Note: the PDK is modified. The flow below ran on IHP SG13G2 with a modified .lib file, in which the cells' delays, pin capacitances and power were randomly rescaled. The results are therefore not those of the original IHP SG13G2. The other PDK files (.lef, .gds, wire RC) are unchanged.

--- src/rtl/regfile_write_arbiter.sv ---
// Two-port writeback arbiter in front of the register file write port.
// One holding slot per port; age breaks same-register ties, round-robin otherwise.
module regfile_write_arbiter #(
  parameter int DATA_W = 32,
  parameter int ADDR_W = 5
) (
  input  logic                 Clk,
  input  logic                 Rst,
  input  logic                 req0_valid,
  input  logic [ADDR_W-1:0]    req0_reg,
  input  logic [DATA_W-1:0]    req0_data,
  output logic                 req0_ready,
  input  logic                 req1_valid,
  input  logic [ADDR_W-1:0]    req1_reg,
  input  logic [DATA_W-1:0]    req1_data,
  output logic                 req1_ready,
  output logic                 regWrite,
  output logic [ADDR_W-1:0]    writeReg,
  output logic [DATA_W-1:0]    writeData,
  output logic [2**ADDR_W-1:0] pending
);

  logic              full0, full1;
  logic [ADDR_W-1:0] reg0, reg1;
  logic [DATA_W-1:0] data0, data1;
  logic              older;
  logic              last_grant;
  logic              gnt_any, gnt_sel;
  logic              gnt0, gnt1;
  logic              fill0, fill1;

  // older: 0 = slot 0 holds the older entry
  always_comb begin
    gnt_any = full0 | full1;
    gnt_sel = 1'b0;
    if (full0 && full1)
      gnt_sel = (reg0 == reg1) ? older : !last_grant;
    else if (full1)
      gnt_sel = 1'b1;
  end

  assign gnt0 = gnt_any && !gnt_sel;
  assign gnt1 = gnt_any && gnt_sel;

  assign req0_ready = !Rst && (!full0 || gnt0);
  assign req1_ready = !Rst && (!full1 || gnt1);

  assign fill0 = req0_valid && req0_ready && (req0_reg != '0);
  assign fill1 = req1_valid && req1_ready && (req1_reg != '0);

  always_ff @(posedge Clk or posedge Rst) begin
    if (Rst) begin
      full0      <= 1'b0;
      full1      <= 1'b0;
      reg0       <= '0;
      reg1       <= '0;
      data0      <= '0;
      data1      <= '0;
      older      <= 1'b0;
      last_grant <= 1'b1;
      regWrite   <= 1'b0;
      writeReg   <= '0;
      writeData  <= '0;
    end else begin
      if (fill0) begin
        full0 <= 1'b1;
        reg0  <= req0_reg;
        data0 <= req0_data;
      end else if (gnt0) begin
        full0 <= 1'b0;
      end
      if (fill1) begin
        full1 <= 1'b1;
        reg1  <= req1_reg;
        data1 <= req1_data;
      end else if (gnt1) begin
        full1 <= 1'b0;
      end
      if (fill0)
        older <= !fill1;
      else if (fill1)
        older <= 1'b0;
      if (gnt_any) begin
        last_grant <= gnt_sel;
        regWrite   <= 1'b1;
        writeReg   <= gnt_sel ? reg1 : reg0;
        writeData  <= gnt_sel ? data1 : data0;
      end else begin
        regWrite   <= 1'b0;
      end
    end
  end

  always_comb begin
    pending = '0;
    if (full0)
      pending[reg0] = 1'b1;
    if (full1)
      pending[reg1] = 1'b1;
    if (regWrite)
      pending[writeReg] = 1'b1;
    pending[0] = 1'b0;
  end

endmodule

--- config.mk ---
export PLATFORM = ihp-sg13g2
export DESIGN_NAME = regfile_write_arbiter
export DESIGN_NICKNAME = d
export VERILOG_FILES = /design/src/rtl/regfile_write_arbiter.sv
export SDC_FILE = /design/constraint.sdc
export NUM_CORES = 1
export LEC_CHECK = 0
export ABC_CLOCK_PERIOD_IN_PS = 6790
export BUFFER_PORTS_ARGS = -buffer_cell sg13g2_buf_2
export CAP_MARGIN = 20
export CORE_ASPECT_RATIO = 1.25
export CORE_MARGIN = 17
export CORE_UTILIZATION = 54
export CTS_CLUSTER_DIAMETER = 80
export DETAILED_ROUTE_END_ITERATION = 16
export LIB_FILES = /design/modified/sg13g2_stdcell_typ_1p20V_25C.lib
export PLACE_DENSITY = 0.81
export REMOVE_ABC_BUFFERS = 1
export SLEW_MARGIN = 20
export SYNTH_ARGS = -nofsm -noshare
export SYNTH_HDL_FRONTEND = slang
export SYNTH_SLANG_ARGS = --single-unit
--- constraint.sdc ---
create_clock -name Clk -period 6.79 [get_ports Clk]
set_clock_uncertainty 0.2 [all_clocks]
set_input_delay 1.0185 -clock Clk [delete_from_list [all_inputs] [get_ports Clk]]
set_output_delay 1.0185 -clock Clk [all_outputs]
set_load 0.01 [all_outputs]
--- ihp-sg13g2_excerpts/config.mk ---
# From ihp-sg13g2/config.mk (excerpt)
# The design's config.mk overrides what is set with ?=.
export DONT_USE_CELLS += \
sg13g2_lgcp_1 \
sg13g2_sighold \
sg13g2_slgcp_1 \
sg13g2_dfrbp_2
export CORE_MARGIN ?= 17.5
export PLACE_DENSITY ?= 0.65
export MIN_ROUTING_LAYER    ?= Metal2
export MAX_ROUTING_LAYER    ?= Metal5
--- ihp-sg13g2_excerpts/tech.lef ---
# From ihp-sg13g2/lef/sg13g2_tech.lef (excerpt)
LAYER Metal2
  TYPE ROUTING ;
  DIRECTION VERTICAL ;
  PITCH 0.48 ;
  WIDTH 0.20 ;
END Metal2
LAYER Metal3
  TYPE ROUTING ;
  DIRECTION HORIZONTAL ;
  PITCH 0.42 ;
  WIDTH 0.20 ;
END Metal3
LAYER Metal4
  TYPE ROUTING ;
  DIRECTION VERTICAL ;
  PITCH 0.48 ;
  WIDTH 0.20 ;
END Metal4
LAYER Metal5
  TYPE ROUTING ;
  DIRECTION HORIZONTAL ;
  PITCH 0.42 ;
  WIDTH 0.20 ;
END Metal5
# From ihp-sg13g2/lef/sg13g2_stdcell.lef (excerpt)
SITE CoreSite
  CLASS CORE ;
  SIZE 0.48 BY 3.78 ;
END CoreSite
--- ihp-sg13g2_excerpts/setRC.tcl ---
# From ihp-sg13g2/setRC.tcl (excerpt)
# kohm/um and pF/um, for estimates until the routed wires are extracted.
set_layer_rc -layer Metal2 -resistance 2.53519E-03 -capacitance 1.69121E-04
set_layer_rc -layer Metal3 -resistance 1.54329E-03 -capacitance 1.82832E-04
set_layer_rc -layer Metal4 -resistance 6.31424E-04 -capacitance 1.66454E-04
set_layer_rc -layer Metal5 -resistance 6.84051E-04 -capacitance 8.57431E-05
set_wire_rc -signal -resistance 2.07259E-03 -capacitance 1.73072E-04
set_wire_rc -clock -resistance 2.48603E-03 -capacitance 1.44812E-04
--- ihp-sg13g2_excerpts/modified/cells.lib ---
/* Modified .lib (not the original IHP SG13G2 values) */
/* An excerpt, not the whole library; the values are the modified ones that the flow read. It holds,
   for a selection of cell families, the type with the most instances after synthesis of the first
   run. It also covers part of the worst setup path after layout of the first run. Delay tables are
   given for some arcs of that path, cut to the rows and columns near its slews and loads. Of an
   arc's conditions, only those that set its delay on the path are kept. Further tables are
   examples, with their first few index points only. Everything else is left out. */
/* /design/modified/sg13g2_stdcell_typ_1p20V_25C.lib (modified) */
library (sg13g2_stdcell_typ_1p20V_25C) {
  delay_model : table_lookup;
  capacitive_load_unit (1,pf);
  leakage_power_unit : "1pW";
  time_unit : "1ns";
  voltage_unit : "1V";
  nom_voltage : 1.2;
  power_lut_template (POWER_7x7ds1) {
    variable_1 : input_transition_time;
    variable_2 : total_output_net_capacitance;
  }
  lu_table_template (TIMING_DELAY_7x7ds1) {
    variable_1 : input_net_transition;
    variable_2 : total_output_net_capacitance;
  }
  power_lut_template (passive_POWER_7x1ds1) {
    variable_1 : input_transition_time;
  }
  cell (sg13g2_a221oi_1) {
    area : 14.5152;
    cell_leakage_power : 131.02;
    pin (Y) {
      direction : "output";
      function : "!((A1*A2)+(B1*B2)+C1)";
      internal_power () {
        related_pin : "C1";
        rise_power (POWER_7x7ds1) {
          index_1 ("0.0186, 0.0966");
          index_2 ("0.001, 0.0234, 0.039");
          values ( \
            "0.00504611, 0.0054692, 0.00547061", \
            "0.00485211, 0.00514561, 0.00519244" \
          );
        }
      }
    }
    pin (A1) {
      direction : "input";
      capacitance : 0.00355986;
    }
    pin (A2) {
      direction : "input";
      capacitance : 0.00360296;
    }
    pin (B1) {
      direction : "input";
      capacitance : 0.00350944;
    }
    pin (B2) {
      direction : "input";
      capacitance : 0.00362471;
    }
    pin (C1) {
      direction : "input";
      capacitance : 0.00342708;
    }
  }
  cell (sg13g2_a22oi_1) {
    area : 10.8486;
    pin (Y) {
      direction : "output";
      function : "!((A1*A2)+(B1*B2))";
      timing () {
        related_pin : "A1";
        timing_sense : negative_unate;
        timing_type : combinational;
        when : "(A2 * B1)";
        cell_fall (TIMING_DELAY_7x7ds1) {
          index_1 ("0.6408, 1.263");
          index_2 ("0.001, 0.0234");
          values ( \
            "0.271021, 0.604119", \
            "0.358802, 0.813429" \
          );
        }
      }
    }
    pin (A1) {
      direction : "input";
      capacitance : 0.00372433;
    }
    pin (A2) {
      direction : "input";
      capacitance : 0.00371483;
    }
    pin (B1) {
      direction : "input";
      capacitance : 0.00364544;
    }
    pin (B2) {
      direction : "input";
      capacitance : 0.00361847;
    }
  }
  cell (sg13g2_and2_1) {
    area : 9.072;
    cell_leakage_power : 83.9421;
    pin (X) {
      direction : "output";
      function : "(A*B)";
      timing () {
        related_pin : "A";
        timing_sense : positive_unate;
        timing_type : combinational;
        cell_rise (TIMING_DELAY_7x7ds1) {
          index_1 ("0.0186, 0.0966, 0.174");
          index_2 ("0.001, 0.0234, 0.039");
          values ( \
            "0.119335, 0.243148, 0.321813", \
            "0.177277, 0.302841, 0.38137", \
            "0.2153, 0.342351, 0.421286" \
          );
        }
      }
    }
    pin (A) {
      direction : "input";
      capacitance : 0.0029748;
    }
    pin (B) {
      direction : "input";
      capacitance : 0.00296726;
    }
  }
  cell (sg13g2_buf_1) {
    area : 7.2576;
    cell_leakage_power : 79.4282;
    pin (X) {
      direction : "output";
      function : "A";
      timing () {
        related_pin : "A";
        timing_sense : positive_unate;
        timing_type : combinational;
        cell_rise (TIMING_DELAY_7x7ds1) {
          index_1 ("0.0966, 0.174");
          index_2 ("0.001, 0.0234, 0.039");
          values ( \
            "0.0804851, 0.144751, 0.187089", \
            "0.100674, 0.165656, 0.207913" \
          );
        }
      }
    }
    pin (A) {
      direction : "input";
      capacitance : 0.0026708;
    }
  }
  cell (sg13g2_dfrbpq_1) {
    area : 48.9888;
    cell_leakage_power : 597.304;
    pin (Q) {
      direction : "output";
      function : "IQ";
      timing () {
        related_pin : "CLK";
        timing_sense : non_unate;
        timing_type : rising_edge;
        cell_rise (TIMING_DELAY_7x7ds1) {
          index_1 ("0.0186, 0.0966");
          index_2 ("0.0234, 0.039");
          values ( \
            "0.345627, 0.4132", \
            "0.405135, 0.472889" \
          );
        }
      }
    }
    pin (CLK) {
      direction : "input";
      capacitance : 0.00282507;
      internal_power () {
        rise_power (passive_POWER_7x1ds1) {
          index_1 ("0.0186, 0.0966, 0.174");
          values ( \
            "0.0156865, 0.0151379, 0.0151754" \
          );
        }
      }
    }
    pin (D) {
      direction : "input";
      capacitance : 0.00144801;
    }
    pin (RESET_B) {
      direction : "input";
      capacitance : 0.00518839;
    }
    ff (IQ,IQN) {
      clear : "RESET_B'";
      clocked_on : "CLK";
      next_state : "D";
    }
  }
  cell (sg13g2_inv_1) {
    area : 5.4432;
    cell_leakage_power : 44.1022;
    pin (Y) {
      direction : "output";
      function : "!(A)";
      timing () {
        related_pin : "A";
        timing_sense : negative_unate;
        timing_type : combinational;
        cell_fall (TIMING_DELAY_7x7ds1) {
          index_1 ("0.0186, 0.0966, 0.174");
          index_2 ("0.001, 0.0234");
          values ( \
            "0.0244571, 0.0887423", \
            "0.0488116, 0.144955", \
            "0.0620004, 0.186831" \
          );
        }
      }
    }
    pin (A) {
      direction : "input";
      capacitance : 0.00321154;
    }
  }
  cell (sg13g2_mux2_1) {
    area : 18.144;
    cell_leakage_power : 229.095;
    pin (X) {
      direction : "output";
      function : "(!S*A0)+(S*A1)";
      timing () {
        related_pin : "A0";
        timing_sense : positive_unate;
        timing_type : combinational;
        cell_rise (TIMING_DELAY_7x7ds1) {
          index_1 ("0.0186, 0.0966, 0.174");
          index_2 ("0.001, 0.0234");
          values ( \
            "0.0886492, 0.167891", \
            "0.128499, 0.208114", \
            "0.155616, 0.236233" \
          );
        }
      }
      internal_power () {
        related_pin : "S";
        rise_power (POWER_7x7ds1) {
          index_1 ("0.0186, 0.0966, 0.174");
          index_2 ("0.001, 0.0234, 0.039");
          values ( \
            "0.0112552, 0.0117271, 0.0117612", \
            "0.0111419, 0.0115899, 0.0116624", \
            "0.0111032, 0.0114635, 0.0115398" \
          );
        }
      }
    }
    pin (A0) {
      direction : "input";
      capacitance : 0.00328105;
    }
    pin (A1) {
      direction : "input";
      capacitance : 0.00340384;
    }
    pin (S) {
      direction : "input";
      capacitance : 0.00595937;
    }
  }
  cell (sg13g2_nand2_1) {
    area : 7.2576;
    cell_leakage_power : 44.6851;
    pin (Y) {
      direction : "output";
      function : "!(A*B)";
      timing () {
        related_pin : "B";
        timing_sense : negative_unate;
        timing_type : combinational;
        cell_rise (TIMING_DELAY_7x7ds1) {
          index_1 ("0.0966, 0.174, 0.3294");
          index_2 ("0.001, 0.0234");
          values ( \
            "0.0726089, 0.185527", \
            "0.0916537, 0.233659", \
            "0.116832, 0.309068" \
          );
        }
      }
    }
    pin (A) {
      direction : "input";
      capacitance : 0.00349198;
    }
    pin (B) {
      direction : "input";
      capacitance : 0.00360353;
    }
  }
  cell (sg13g2_nor2_1) {
    area : 7.2576;
    cell_leakage_power : 100.337;
    pin (Y) {
      direction : "output";
      function : "!(A+B)";
    }
    pin (A) {
      direction : "input";
      capacitance : 0.00349678;
    }
    pin (B) {
      direction : "input";
      capacitance : 0.00335692;
    }
  }
  cell (sg13g2_nor3_1) {
    area : 9.072;
    pin (Y) {
      direction : "output";
      function : "!(A+B+C)";
      timing () {
        related_pin : "B";
        timing_sense : negative_unate;
        timing_type : combinational;
        cell_rise (TIMING_DELAY_7x7ds1) {
          index_1 ("0.0186, 0.0966, 0.174");
          index_2 ("0.039, 0.0648");
          values ( \
            "0.45576, 0.708001", \
            "0.488349, 0.741395", \
            "0.517828, 0.771318" \
          );
        }
      }
    }
    pin (A) {
      direction : "input";
      capacitance : 0.00346263;
    }
    pin (B) {
      direction : "input";
      capacitance : 0.0034756;
    }
    pin (C) {
      direction : "input";
      capacitance : 0.00333357;
    }
  }
  cell (sg13g2_o21ai_1) {
    area : 9.072;
    cell_leakage_power : 116.509;
    pin (Y) {
      direction : "output";
      function : "!((A1+A2)*B1)";
      timing () {
        related_pin : "A1";
        timing_sense : negative_unate;
        timing_type : combinational;
        cell_rise (TIMING_DELAY_7x7ds1) {
          index_1 ("0.0186, 0.0966, 0.174");
          index_2 ("0.001, 0.0234, 0.039");
          values ( \
            "0.0668415, 0.223627, 0.330984", \
            "0.0953483, 0.256032, 0.363672", \
            "0.113884, 0.283765, 0.391799" \
          );
        }
      }
    }
    pin (A1) {
      direction : "input";
      capacitance : 0.00273096;
    }
    pin (A2) {
      direction : "input";
      capacitance : 0.00270589;
    }
    pin (B1) {
      direction : "input";
      capacitance : 0.0025998;
    }
  }
  cell (sg13g2_or4_1) {
    area : 14.5152;
    cell_leakage_power : 73.2243;
    pin (X) {
      direction : "output";
      function : "(A+B+C+D)";
      timing () {
        related_pin : "A";
        timing_sense : positive_unate;
        timing_type : combinational;
        cell_rise (TIMING_DELAY_7x7ds1) {
          index_1 ("0.0186, 0.0966");
          index_2 ("0.001, 0.0234, 0.039");
          values ( \
            "0.064848, 0.131703, 0.174121", \
            "0.106205, 0.172913, 0.215345" \
          );
        }
      }
    }
    pin (A) {
      direction : "input";
      capacitance : 0.0031313;
    }
    pin (B) {
      direction : "input";
      capacitance : 0.00302155;
    }
    pin (C) {
      direction : "input";
      capacitance : 0.00298191;
    }
    pin (D) {
      direction : "input";
      capacitance : 0.00288257;
    }
  }
  cell (sg13g2_tielo) {
    area : 7.2576;
    cell_leakage_power : 63.6328;
    pin (L_LO) {
      direction : "output";
      function : "0";
    }
  }
  cell (sg13g2_xnor2_1) {
    area : 14.5152;
    cell_leakage_power : 235.668;
    pin (Y) {
      direction : "output";
      function : "!(A^B)";
      timing () {
        related_pin : "A";
        timing_sense : non_unate;
        timing_type : combinational;
        cell_rise (TIMING_DELAY_7x7ds1) {
          index_1 ("0.0186, 0.0966, 0.174");
          index_2 ("0.001, 0.0234, 0.039");
          values ( \
            "0.0669072, 0.22929, 0.339907", \
            "0.100783, 0.268857, 0.379921", \
            "0.121828, 0.303031, 0.415055" \
          );
        }
      }
    }
    pin (A) {
      direction : "input";
      capacitance : 0.0047223;
    }
    pin (B) {
      direction : "input";
      capacitance : 0.00427418;
    }
  }
}
(results with the modified .lib)
# Use of the excerpt's cells after synthesis of the first run
# synth_cells_by_type
cell	count	total_area_um2
dfrbpq_1	116	5682.7
mux2_1	79	1433.4
inv_1	76	413.7
nand2_1	60	435.5
nor2_1	40	290.3
a221oi_1	35	508.0
a22oi_1	28	303.8
nor3_1	25	226.8
buf_1	23	166.9
o21ai_1	10	90.7
and2_1	8	72.6
xnor2_1	5	72.6
or4_1	2	29.0
tielo	1	7.3
other types (16)	67	742.1
total	575	10475.3

# Worst setup path after layout of the first run, arc by arc
# Extracted parasitics: loads include the wires, and delays are computed at the effective capacitance, not at the whole load.
# layout_path_start
path_type	reg-to-output
launch_clk_at_ns	0.3741
# layout_path_arcs
cell	pins	edge_in_out	input_wire_delay_ns	input_slew_ns	fanout	load_pF	arc_delay_ns
dfrbpq_1	CLK->Q	rise->rise	0.0000	0.0232	5	0.0252	0.3566
buf_1	A->X	rise->rise	0.0000	0.1685	5	0.0295	0.1803
inv_1	A->Y	rise->fall	0.0004	0.1230	3	0.0140	0.1145
nor3_1	B->Y	fall->rise	0.0001	0.0857	8	0.0520	0.6101
a22oi_1	A1->Y	rise->fall	0.0015	0.7428	1	0.0051	0.3506
nand2_1	B->Y	fall->rise	0.0000	0.2880	1	0.0044	0.1375
buf_2	A->X	rise->rise	0.0000	0.1056	1	0.0154	0.1150
# layout_path_end
arrival_time_ns	2.2411
required_ns	5.5715
slack_ns	3.3304

(results with the modified .lib)
==> run metrics, run 1 <==
vias per inst 6.68; final period demand of the worst path between 3 and 4 ns; R2R setup slack between 3 and 4 ns; hold wc startpoint data1[22]; most common cell after layout, fill and taps aside buf_2; Worst-Margin Slew 0.757 ns; result of the run finished, violations left; multi-input logic area about 4000 sq um; global routing usage summed across all routing layers 0.112; maximum fanout along the worst path 8; critical path, cell by cell buf_1 > inv_1 > nor3_1 > a22oi_1 > nand2_1 > buf_2; yosys synthesis warning count 1; Min-Delay Path Depth 1; number of search-and-repair iterations in the first detailed-routing pass 5; number of buffers added by the clock tree synthesis step 49; num tapcells 0; fraction of the yosys area taken by sequential cells 0.542; initial DRC count between 500 and 600; Core Box Area ~19000 sq um; effective utilization at floorplan 0.559; number of nets in the finished design 868; Final Hold Vio Count 0; hold_ws roughly 0.26 ns; mean cell area of the mapped netlist around 18 sq um; final setup violating endpoints 0; buffer depth of the longest clock path 3; total length of routed Metal4 wires between 1 and 1.5 mm; number of global-route vias before repair approximately 5300; pins over their fanout limit 1; TritonCTS clock tree done; initial antenna violation count 0; die height approximately 190 um; fraction of final layout cells sized beyond drive strength 1 0.265; Synth cell types 30; Max transition margin 0.698; nature of the critical path startpoint flop; Top Ports 150; number of cells produced by synthesis 575; cell class contributing the biggest share of worst-path delay simple AND/OR/NAND/NOR gates; hold buffer count at CTS 0; crit share post-route 0.510; P per Cell Area ~260 nW/um^2; FMAX 289 MHz; crit end category output pin; global-route wire length before repair slightly below 40 mm; filler cell count in the final layout 771; Crit path required time 5.57 ns; setup TNS 0 ns; commonest non-fill, non-tap cells in the layout buf_2, dfrbpq_1, mux2_1, inv_1, nand2_1; DRC viols 0; worst voltage drop across the vdd grid between 5 and 6 mV; Area Overhead vs Synth 28.5%; endpoint of the worst hold path data1[22]; total routed wire length on the Metal2 layer between 10 and 15 mm; Post CTS Setup Buffer Count 0; FF/Latch Area roughly 5700 sq um; Slowest cell on crit path nor3_1; worst path arrival time 2.24 ns; detailed-route via count 5347; Worst Reg2Reg Path Length in Cells 8; sum of net half-perimeters after detailed placement between 15 and 20 mm; clk slew on worst S/H paths approximately 0.020 ns; Die Footprint 30100 sq um; worst flop-to-flop path endpoint writeData[20]; failing checks fanout limit; RSZ-0062 raised after global routing no; worst path bufs/invs 3; cells resized by post-CTS repair 0; standard-cell rows 40; count of input and output buffers about 150; classification of the worst-slack hold path flop to flop; H-tree levels 5; Final Max Tran Viols 0; largest net degree at the start of global routing 17; buffer type at the clock tree root buf_8; routability congestion estimate from global placement roughly 0.58; clock network latency to the later pin of the worst-skew pair 0.38 ns; DIE WIDTH about 160 um; most used flip-flop cell after synthesis dfrbpq_1; largest stage delay on the critical path between 0.6 and 0.7 ns; maximum capacitance violations 0; kind of critical path flop to output pin; amount of wire on Metal3 after detailed routing about 11 mm; final antenna-violating net count 0; total gr overflow 0; antenna diode count 0; number of sinks on the clock net around 120; combined area of all synthesized cells 10500 sq um; Crit Reg-Reg Startpoint reg0[0]; leak pwr roughly 460 nW; wire per inst 31.2 um; Routed WL 25.0 mm; register bit count reported by yosys between 100 and 150
-- metrics by stage --
| stage | total power, W | setup slack, ns | utilization | cells | cell area, sq um |
|---|---|---|---|---|---|
| global route | 0.00354 | 3.21 | 0.719 | 800 | 13500 |
| floorplan | 0.00193 | 2.53 | - | 537 | 10100 |
| finish | 0.00345 | 3.33 | 0.719 | 800 | 13500 |
| detailed placement | 0.00213 | 3.52 | 0.633 | 739 | 11800 |
| global placement | 0.00211 | 3.69 | 0.633 | 739 | 11800 |
| CTS | 0.00345 | 3.38 | 0.719 | 800 | 13500 |
-- power breakdown --
group	total [W]	internal (W)	switching [W]
combinational	0.000459	0.000231	0.000228
sequential	0.00167	0.00159	0.0000783
clock	0.00132	0.00102	0.000297
-- kinds of logic (layout without fill, tap and decap cells) --
logic type,Yosys count,count (layout),synth area share
muxes,79,79,0.137
DFF,116,116,0.542
other,1,1,0.000693
and+or+nand+nor,171,171,0.137
buffers and inverters,114,339,0.0741
AOI/OAI and AO/OA,89,89,0.102
xor gates and xnor gates,5,5,0.00693
-- Yosys cell counts, drive strengths merged, types with 10 or more instances --
cell type | count | share of area
buf | 38 | 0.035
nor3 | 25 | 0.022
nand2 | 61 | 0.043
o21ai | 10 | 0.0087
a21oi | 12 | 0.010
nor2 | 40 | 0.028
nand4 | 14 | 0.015
inv | 76 | 0.039
mux2 | 79 | 0.14
a22oi | 28 | 0.029
a221oi | 35 | 0.048
dfrbpq | 116 | 0.54
-- worst max-delay path by stage --
stage | from | end | slack, ns | cells past startpoint
final | full0 | pending[13] | 3.33 | 6
after global routing | full0 | pending[29] | 3.21 | 6
after CTS | full0 | pending[13] | 3.38 | 6
after detailed placement | reg0[0] | writeData[16] | 3.52 | 8
after global placement | req0_valid | data0[17] | 3.69 | 8
after floorplan | Rst | data0[0] | 2.53 | 1
-- layer usage --
layer,track usage,share of wire
Metal2,0.296,0.51
Metal3,0.166,0.43
Metal5,0,0.0022
Metal4,0.00196,0.058
-- sequential cells by signal, summed over array words and instances (netlist names) --
signal / count
data0: 32
data1: 32
writeData: 32
reg0: 5
reg1: 5
writeReg: 5
full0: 1
full1: 1
last_grant: 1
older: 1
regWrite: 1
-- cell type report --
cell class	count	area share
Clock buffer	61	0.120
Inverter	76	0.0307
Tie cell	1	0.000539
Multi-Input combinational cell	344	0.298
Sequential cell	116	0.422
Timing Repair Buffer	202	0.129
Note: power is estimated with default switching activity, not from simulation.
==> run 2, diff against run 1 <==
- ABC_AREA: default -> 1
- ABC_CLOCK_PERIOD_IN_PS: 6790 -> 3300
- PLACE_DENSITY: 0.81 -> 0.79
- clock period: 6.79 -> 3.3 ns (I/O delays scaled with it)
(results with the modified .lib)
==> run 2 against run 1 <==
  * The run still ends with fanout limit unresolved
  * Critical endpoint is now pending[3]
  * Combinational power increased by 64%
  * Largest cell class unchanged
  * Area after synthesis increased by 13%
  * Via count increased by 15%
==> run metrics, run 2 <==
result of the run finished, violations left; failing checks fanout limit; register bit count reported by yosys around 120; effective utilization at floorplan 0.552; final antenna-violating net count 0; clock network latency to the later pin of the worst-skew pair between 0.3 and 0.4 ns; leak pwr roughly 540 nW; number of buffers added by the clock tree synthesis step 49; number of nets in the finished design around 1100; FMAX between 300 and 400 MHz; Top Ports 150; Die Footprint roughly 33000 sq um; Final Hold Vio Count 0; final cell count without fillers approximately 1000; mean cell area of the mapped netlist approximately 15 sq um; cells resized by post-CTS repair 0; cell types with the highest counts after synthesis o21ai_1, nand2_1, dfrbpq_1; buffer depth of the longest clock path 3; sum of net half-perimeters after detailed placement ~20 mm; commonest non-fill, non-tap cells in the layout buf_2, o21ai_1, nand2_1, dfrbpq_1, nand3_1; number of sinks on the clock net 116; post-synthesis cell type with the largest combined area dfrbpq_1; routability congestion estimate from global placement roughly 0.53; number of search-and-repair iterations in the first detailed-routing pass 4; initial antenna violation count 0; Worst-Margin Slew 0.780 ns; global-route wire length before repair 41.1 mm; TritonCTS clock tree done; final cell utilization of the core 0.676; multi-input logic area about 4700 sq um; largest net degree at the start of global routing 17; final setup violating endpoints 0; Core Box Area ~21000 sq um; vias per inst 5.89; wire per inst around 25 um; hold buffer count at CTS 0; Area Overhead vs Synth 22.5%; Final Max Tran Viols 0; registers with the highest flip-flop counts data0 (32), data1 (32), writeData (32); die height about 200 um; yosys synthesis warning count 1; cell types with the largest area share after synthesis dfrbpq_1, o21ai_1, nand2_1, nand3_1, inv_1; H-tree levels 5; worst voltage drop across the vdd grid roughly 6.2 mV; detailed-route via count approximately 6000; nature of the critical path startpoint flop; Max transition margin 0.689; P per Cell Area about 470 nW/um^2; Post CTS Setup Buffer Count 0; pins over their fanout limit 1; Synth cell types 24; most used flip-flop cell after synthesis dfrbpq_1; Routed WL 26.4 mm; area fraction of the dominant cell type after synthesis 0.482; num tapcells 0; antenna diode count 0; RSZ-0062 raised after global routing no; fraction of the yosys area taken by sequential cells 0.482; instance count after placement with tap cells included 980; standard-cell rows 43; fraction of final layout cells sized beyond drive strength 1 0.229; count of input and output buffers 148; Crit path required time ~2.6 ns; number of global-route vias before repair between 6000 and 7000; filler cell count in the final layout 1062; clk slew on worst S/H paths approximately 0.02 ns; global routing usage summed across all routing layers 0.108; maximum fanout along the worst path 8; kind of critical path flop to output pin; crit end category output pin; crit share post-route 0.877; classification of the worst-slack hold path input port to flop; final design instance area without fill 14500 sq um; DIE WIDTH roughly 170 um; FF/Latch Area 5680 sq um; total gr overflow 0; buffer type at the clock tree root buf_8; combined area of all synthesized cells approximately 12000 sq um; number of cells produced by synthesis around 800; most frequent cell after synthesis o21ai_1; DRC viols 0; maximum capacitance violations 0; most common cell after layout, fill and taps aside buf_2; post-place instance area approximately 13000 sq um; worst path arrival time ~2.2 ns; initial DRC count around 390; final period demand of the worst path 2.90 ns
## run 2: report_power, final
group | internal, W | switching [W]
Clock | 0.00211 | 0.000609
Combinational | 0.000362 | 0.000393
Sequential | 0.00316 | 0.000136
Total | 0.00563 | 0.00114
## run 2: final timing paths
check | start | slack, ns | cells past startpoint | endpoint
max | full1 | 0.40 | 5 | pending[3]
min | Rst | 0.10 | 2 | full1
max reg2reg | reg0[3] | 0.72 | 10 | writeData[4]
min reg2reg | data0[26] | 0.20 | 2 | data0[26]
max in group asynchronous | Rst | 1.39 | 7 | writeData[4]
min in group asynchronous | Rst | 0.31 | 2 | writeReg[4]
## run 2: metrics by stage
step	hold WS (ns)	setup slack (ns)	power, W	TNS, ns
6_report	0.103	0.405	0.00677	0
5_1_grt	0.0789	0.217	0.00695	0
4_1_cts	0.0893	0.437	0.00678	0
3_5_place_dp	0.197	0.772	0.00406	0
3_3_place_gp	0.191	0.849	0.00404	0
2_1_floorplan	0.179	-2.31	0.00374	-202.83
## run 2: logic make-up after synthesis
group | Yosys count | synth area share
and+or+nand+nor | 375 | 0.266
AOI/OAI and AO/OA | 161 | 0.124
DFF | 116 | 0.482
xor gates and xnor gates | 4 | 0.00492
buffers and inverters | 151 | 0.123
other | 1 | 0.000615
## run 2: metal layers
metal / routed length, um / share of wire / track usage / up-vias
Metal5: 6 / 0.00023 / 0 / -
Metal3: 11300 / 0.43 / 0.162 / 169
Metal4: 1050 / 0.040 / 0.00140 / 2
Metal1: - / - / - / 3186
Metal2: 14100 / 0.53 / 0.284 / 2775
## run 2: worst max-delay path, stage by stage, from the launching register on
cell and delay [ns]:
dfrbpq_1 0.48, inv_1 0.25, nor3_1 0.64, nand2_1 0.21, nand3_1 0.14, buf_2 0.11
## run 2: area by class of cell
cell class | instances | area share
Clock buffer | 61 | 0.112
Inverter | 96 | 0.0394
Multi-Input combinational cell | 540 | 0.323
Sequential cell | 116 | 0.393
Tie cell | 1 | 0.000502
Timing Repair Buffer | 227 | 0.133
==> run 3, diff against run 2 <==
- ABC_AREA: 1 -> default
- PLACE_DENSITY: 0.79 -> 0.81
(results with the modified .lib)
==> run 3 against run 2 <==
  * The flow still finishes with violations (fanout limit)
  * Critical endpoint is now writeData[8]
  * Highest routed layer unchanged
  * Critical path type is now flop to flop
  * Hold slack improved by 0.047 ns
  * Final cell count shrank 22%
  * Clock power barely moved
  * First-iteration DRC count shrank 10%
  * Routed wire length fell by 7.0%
  * Global-route usage rose by 0.21 points
  * Flip-flop and latch count did not move
  * Worst setup slack worse by 0.10 ns
==> run metrics, run 3 (synthesized netlist as in run 1, its figures left out) <==
instance count after placement with tap cells included 747; FF/Latch Area 5680 sq um; buffer depth of the longest clock path 3; cells resized by post-CTS repair 0; wire per inst 30.4 um; largest net degree at the start of global routing 17; classification of the worst-slack hold path input port to flop; registers with the highest flip-flop counts data0 (32), data1 (32), writeData (32); antenna diode count 0; Max transition margin 0.713; Final Hold Vio Count 0; filler cell count in the final layout between 700 and 800; clock network latency to the later pin of the worst-skew pair between 0.3 and 0.4 ns; largest stage delay on the critical path around 0.39 ns; Slowest cell on crit path dfrbpq_1; multi-input logic area roughly 4000 sq um; Core Box Area ~19000 sq um; final cell count without fillers between 800 and 900; final period demand of the worst path 3.00 ns; pins over their fanout limit 1; failing checks fanout limit; global routing usage summed across all routing layers 0.110; clk slew on worst S/H paths 0.02 ns; total routed wire length on the Metal2 layer ~13 mm; vias per inst 6.52; number of sinks on the clock net 116; worst setup slack after layout between 0.3 and 0.4 ns; number of buffers added by the clock tree synthesis step between 40 and 50; number of search-and-repair iterations in the first detailed-routing pass 5; hold buffer count at CTS 0; commonest non-fill, non-tap cells in the layout buf_2, dfrbpq_1, mux2_1, inv_1, nand2_1; worst path bufs/invs 4; maximum capacitance violations 0; result of the run finished, violations left; Area Overhead vs Synth 29.2%; num tapcells 0; detailed-route via count 5266; crit share post-route 0.908; DIE WIDTH 159 um; maximum fanout along the worst path 8; final antenna-violating net count 0; buffer type at the clock tree root buf_8; nature of the critical path startpoint flop; count of input and output buffers 148; crit end category flop; total length of routed Metal4 wires about 1.3 mm; TritonCTS clock tree done; critical path, cell by cell xnor2_1 > and3_2 > buf_1 > a21o_2 > nand3_1 > buf_2 > buf_1 > buf_1 > a221oi_1; kind of critical path flop to flop; initial DRC count between 300 and 400; final cell utilization of the core 0.723; RSZ-0062 raised after global routing no; minimum setup slack after placement 0.479 ns; H-tree levels 5; most common cell after layout, fill and taps aside buf_2; effective utilization at floorplan 0.559; number of global-route vias before repair roughly 5500; fraction of final layout cells sized beyond drive strength 1 0.267; worst voltage drop across the vdd grid ~10 mV; setup TNS 0 ns; amount of wire on Metal3 after detailed routing around 11 mm; number of nets in the finished design slightly below 900; standard-cell rows 40; initial antenna violation count 0; leak pwr around 450 nW; total gr overflow 0; Crit path required time between 3 and 4 ns; final setup violating endpoints 0; Die Footprint 30100 sq um; Post CTS Setup Buffer Count 0; FMAX between 300 and 400 MHz; Final Max Tran Viols 0; CP dominant cell by count buf_1; DRC viols 0; worst path arrival time approximately 2.9 ns; routability congestion estimate from global placement approximately 0.58; sum of net half-perimeters after detailed placement between 15 and 20 mm; Routed WL 24.5 mm; global-route wire length before repair between 30 and 40 mm; Top Ports 150; Worst-Margin Slew 0.720 ns; P per Cell Area roughly 520 nW/um^2; die height between 150 and 200 um; cell class contributing the biggest share of worst-path delay buffers and inverters
run 3: cell count changes in the layout (fill, tap and decap cells not counted), moves of 24 or more:
cell / delta
o21ai_1: -147
nand3_1: -97
nand2_1: -96
mux2_1: +79
a221oi_1: +35
nor2b_1: -29
a22oi_1: +24
run 3: area by class of cell:
type	instances	share of cell area
Sequential cell	116	0.420
Multi-Input combinational cell	344	0.296
Timing Repair Buffer	210	0.134
Clock buffer	61	0.119
Inverter	76	0.0306
Tie cell	1	0.000536
run 3: final timing paths:
kind / slack, ns / cells after the start / from / endpoint
min in group asynchronous: 0.44 / 2 / Rst / full1
worst min-delay path: 0.15 / 2 / req0_data[21] / data0[21]
max in group asynchronous: 1.66 / 5 / Rst / data0[26]
worst max register to register: 0.30 / 9 / reg0[0] / writeData[8]
worst min register to register: 0.26 / 1 / data1[1] / data1[1]
worst max-delay path: 0.30 / 9 / reg0[0] / writeData[8]
run 3: worst register-to-register path: stages (launching register included):
cell	delay (ns)
dfrbpq_1	0.39
xnor2_1	0.20
and3_2	0.36
buf_1	0.17
a21o_2	0.31
nand3_1	0.15
buf_2	0.15
buf_1	0.18
buf_1	0.20
a221oi_1	0.38
run 3: routing by layer:
metal / global-route usage / part of all wire / vias up
Metal4: 0.00317 / 0.054 / 6
Metal3: 0.165 / 0.43 / 232
Metal5: 0 / 0.00082 / -
Metal2: 0.286 / 0.51 / 2471
Metal1: - / - / 2557
run 3: report_power, final:
| part | total, W | switching, W | internal (W) |
|---|---|---|---|
| combinational | 0.000944 | 0.000463 | 0.000481 |
| sequential | 0.00344 | 0.000165 | 0.00327 |
| clock | 0.00272 | 0.000608 | 0.00211 |
run 3: per-stage QoR:
step                cell area [sq um]  power, W  hold WS, ns
floorplan                       10100   0.00398        0.238
global placement                11900   0.00434        0.252
detailed placement              11900   0.00438        0.254
CTS                             13500   0.00711        0.129
global route                    13500   0.00729        0.124
finish                          13500   0.00710        0.150
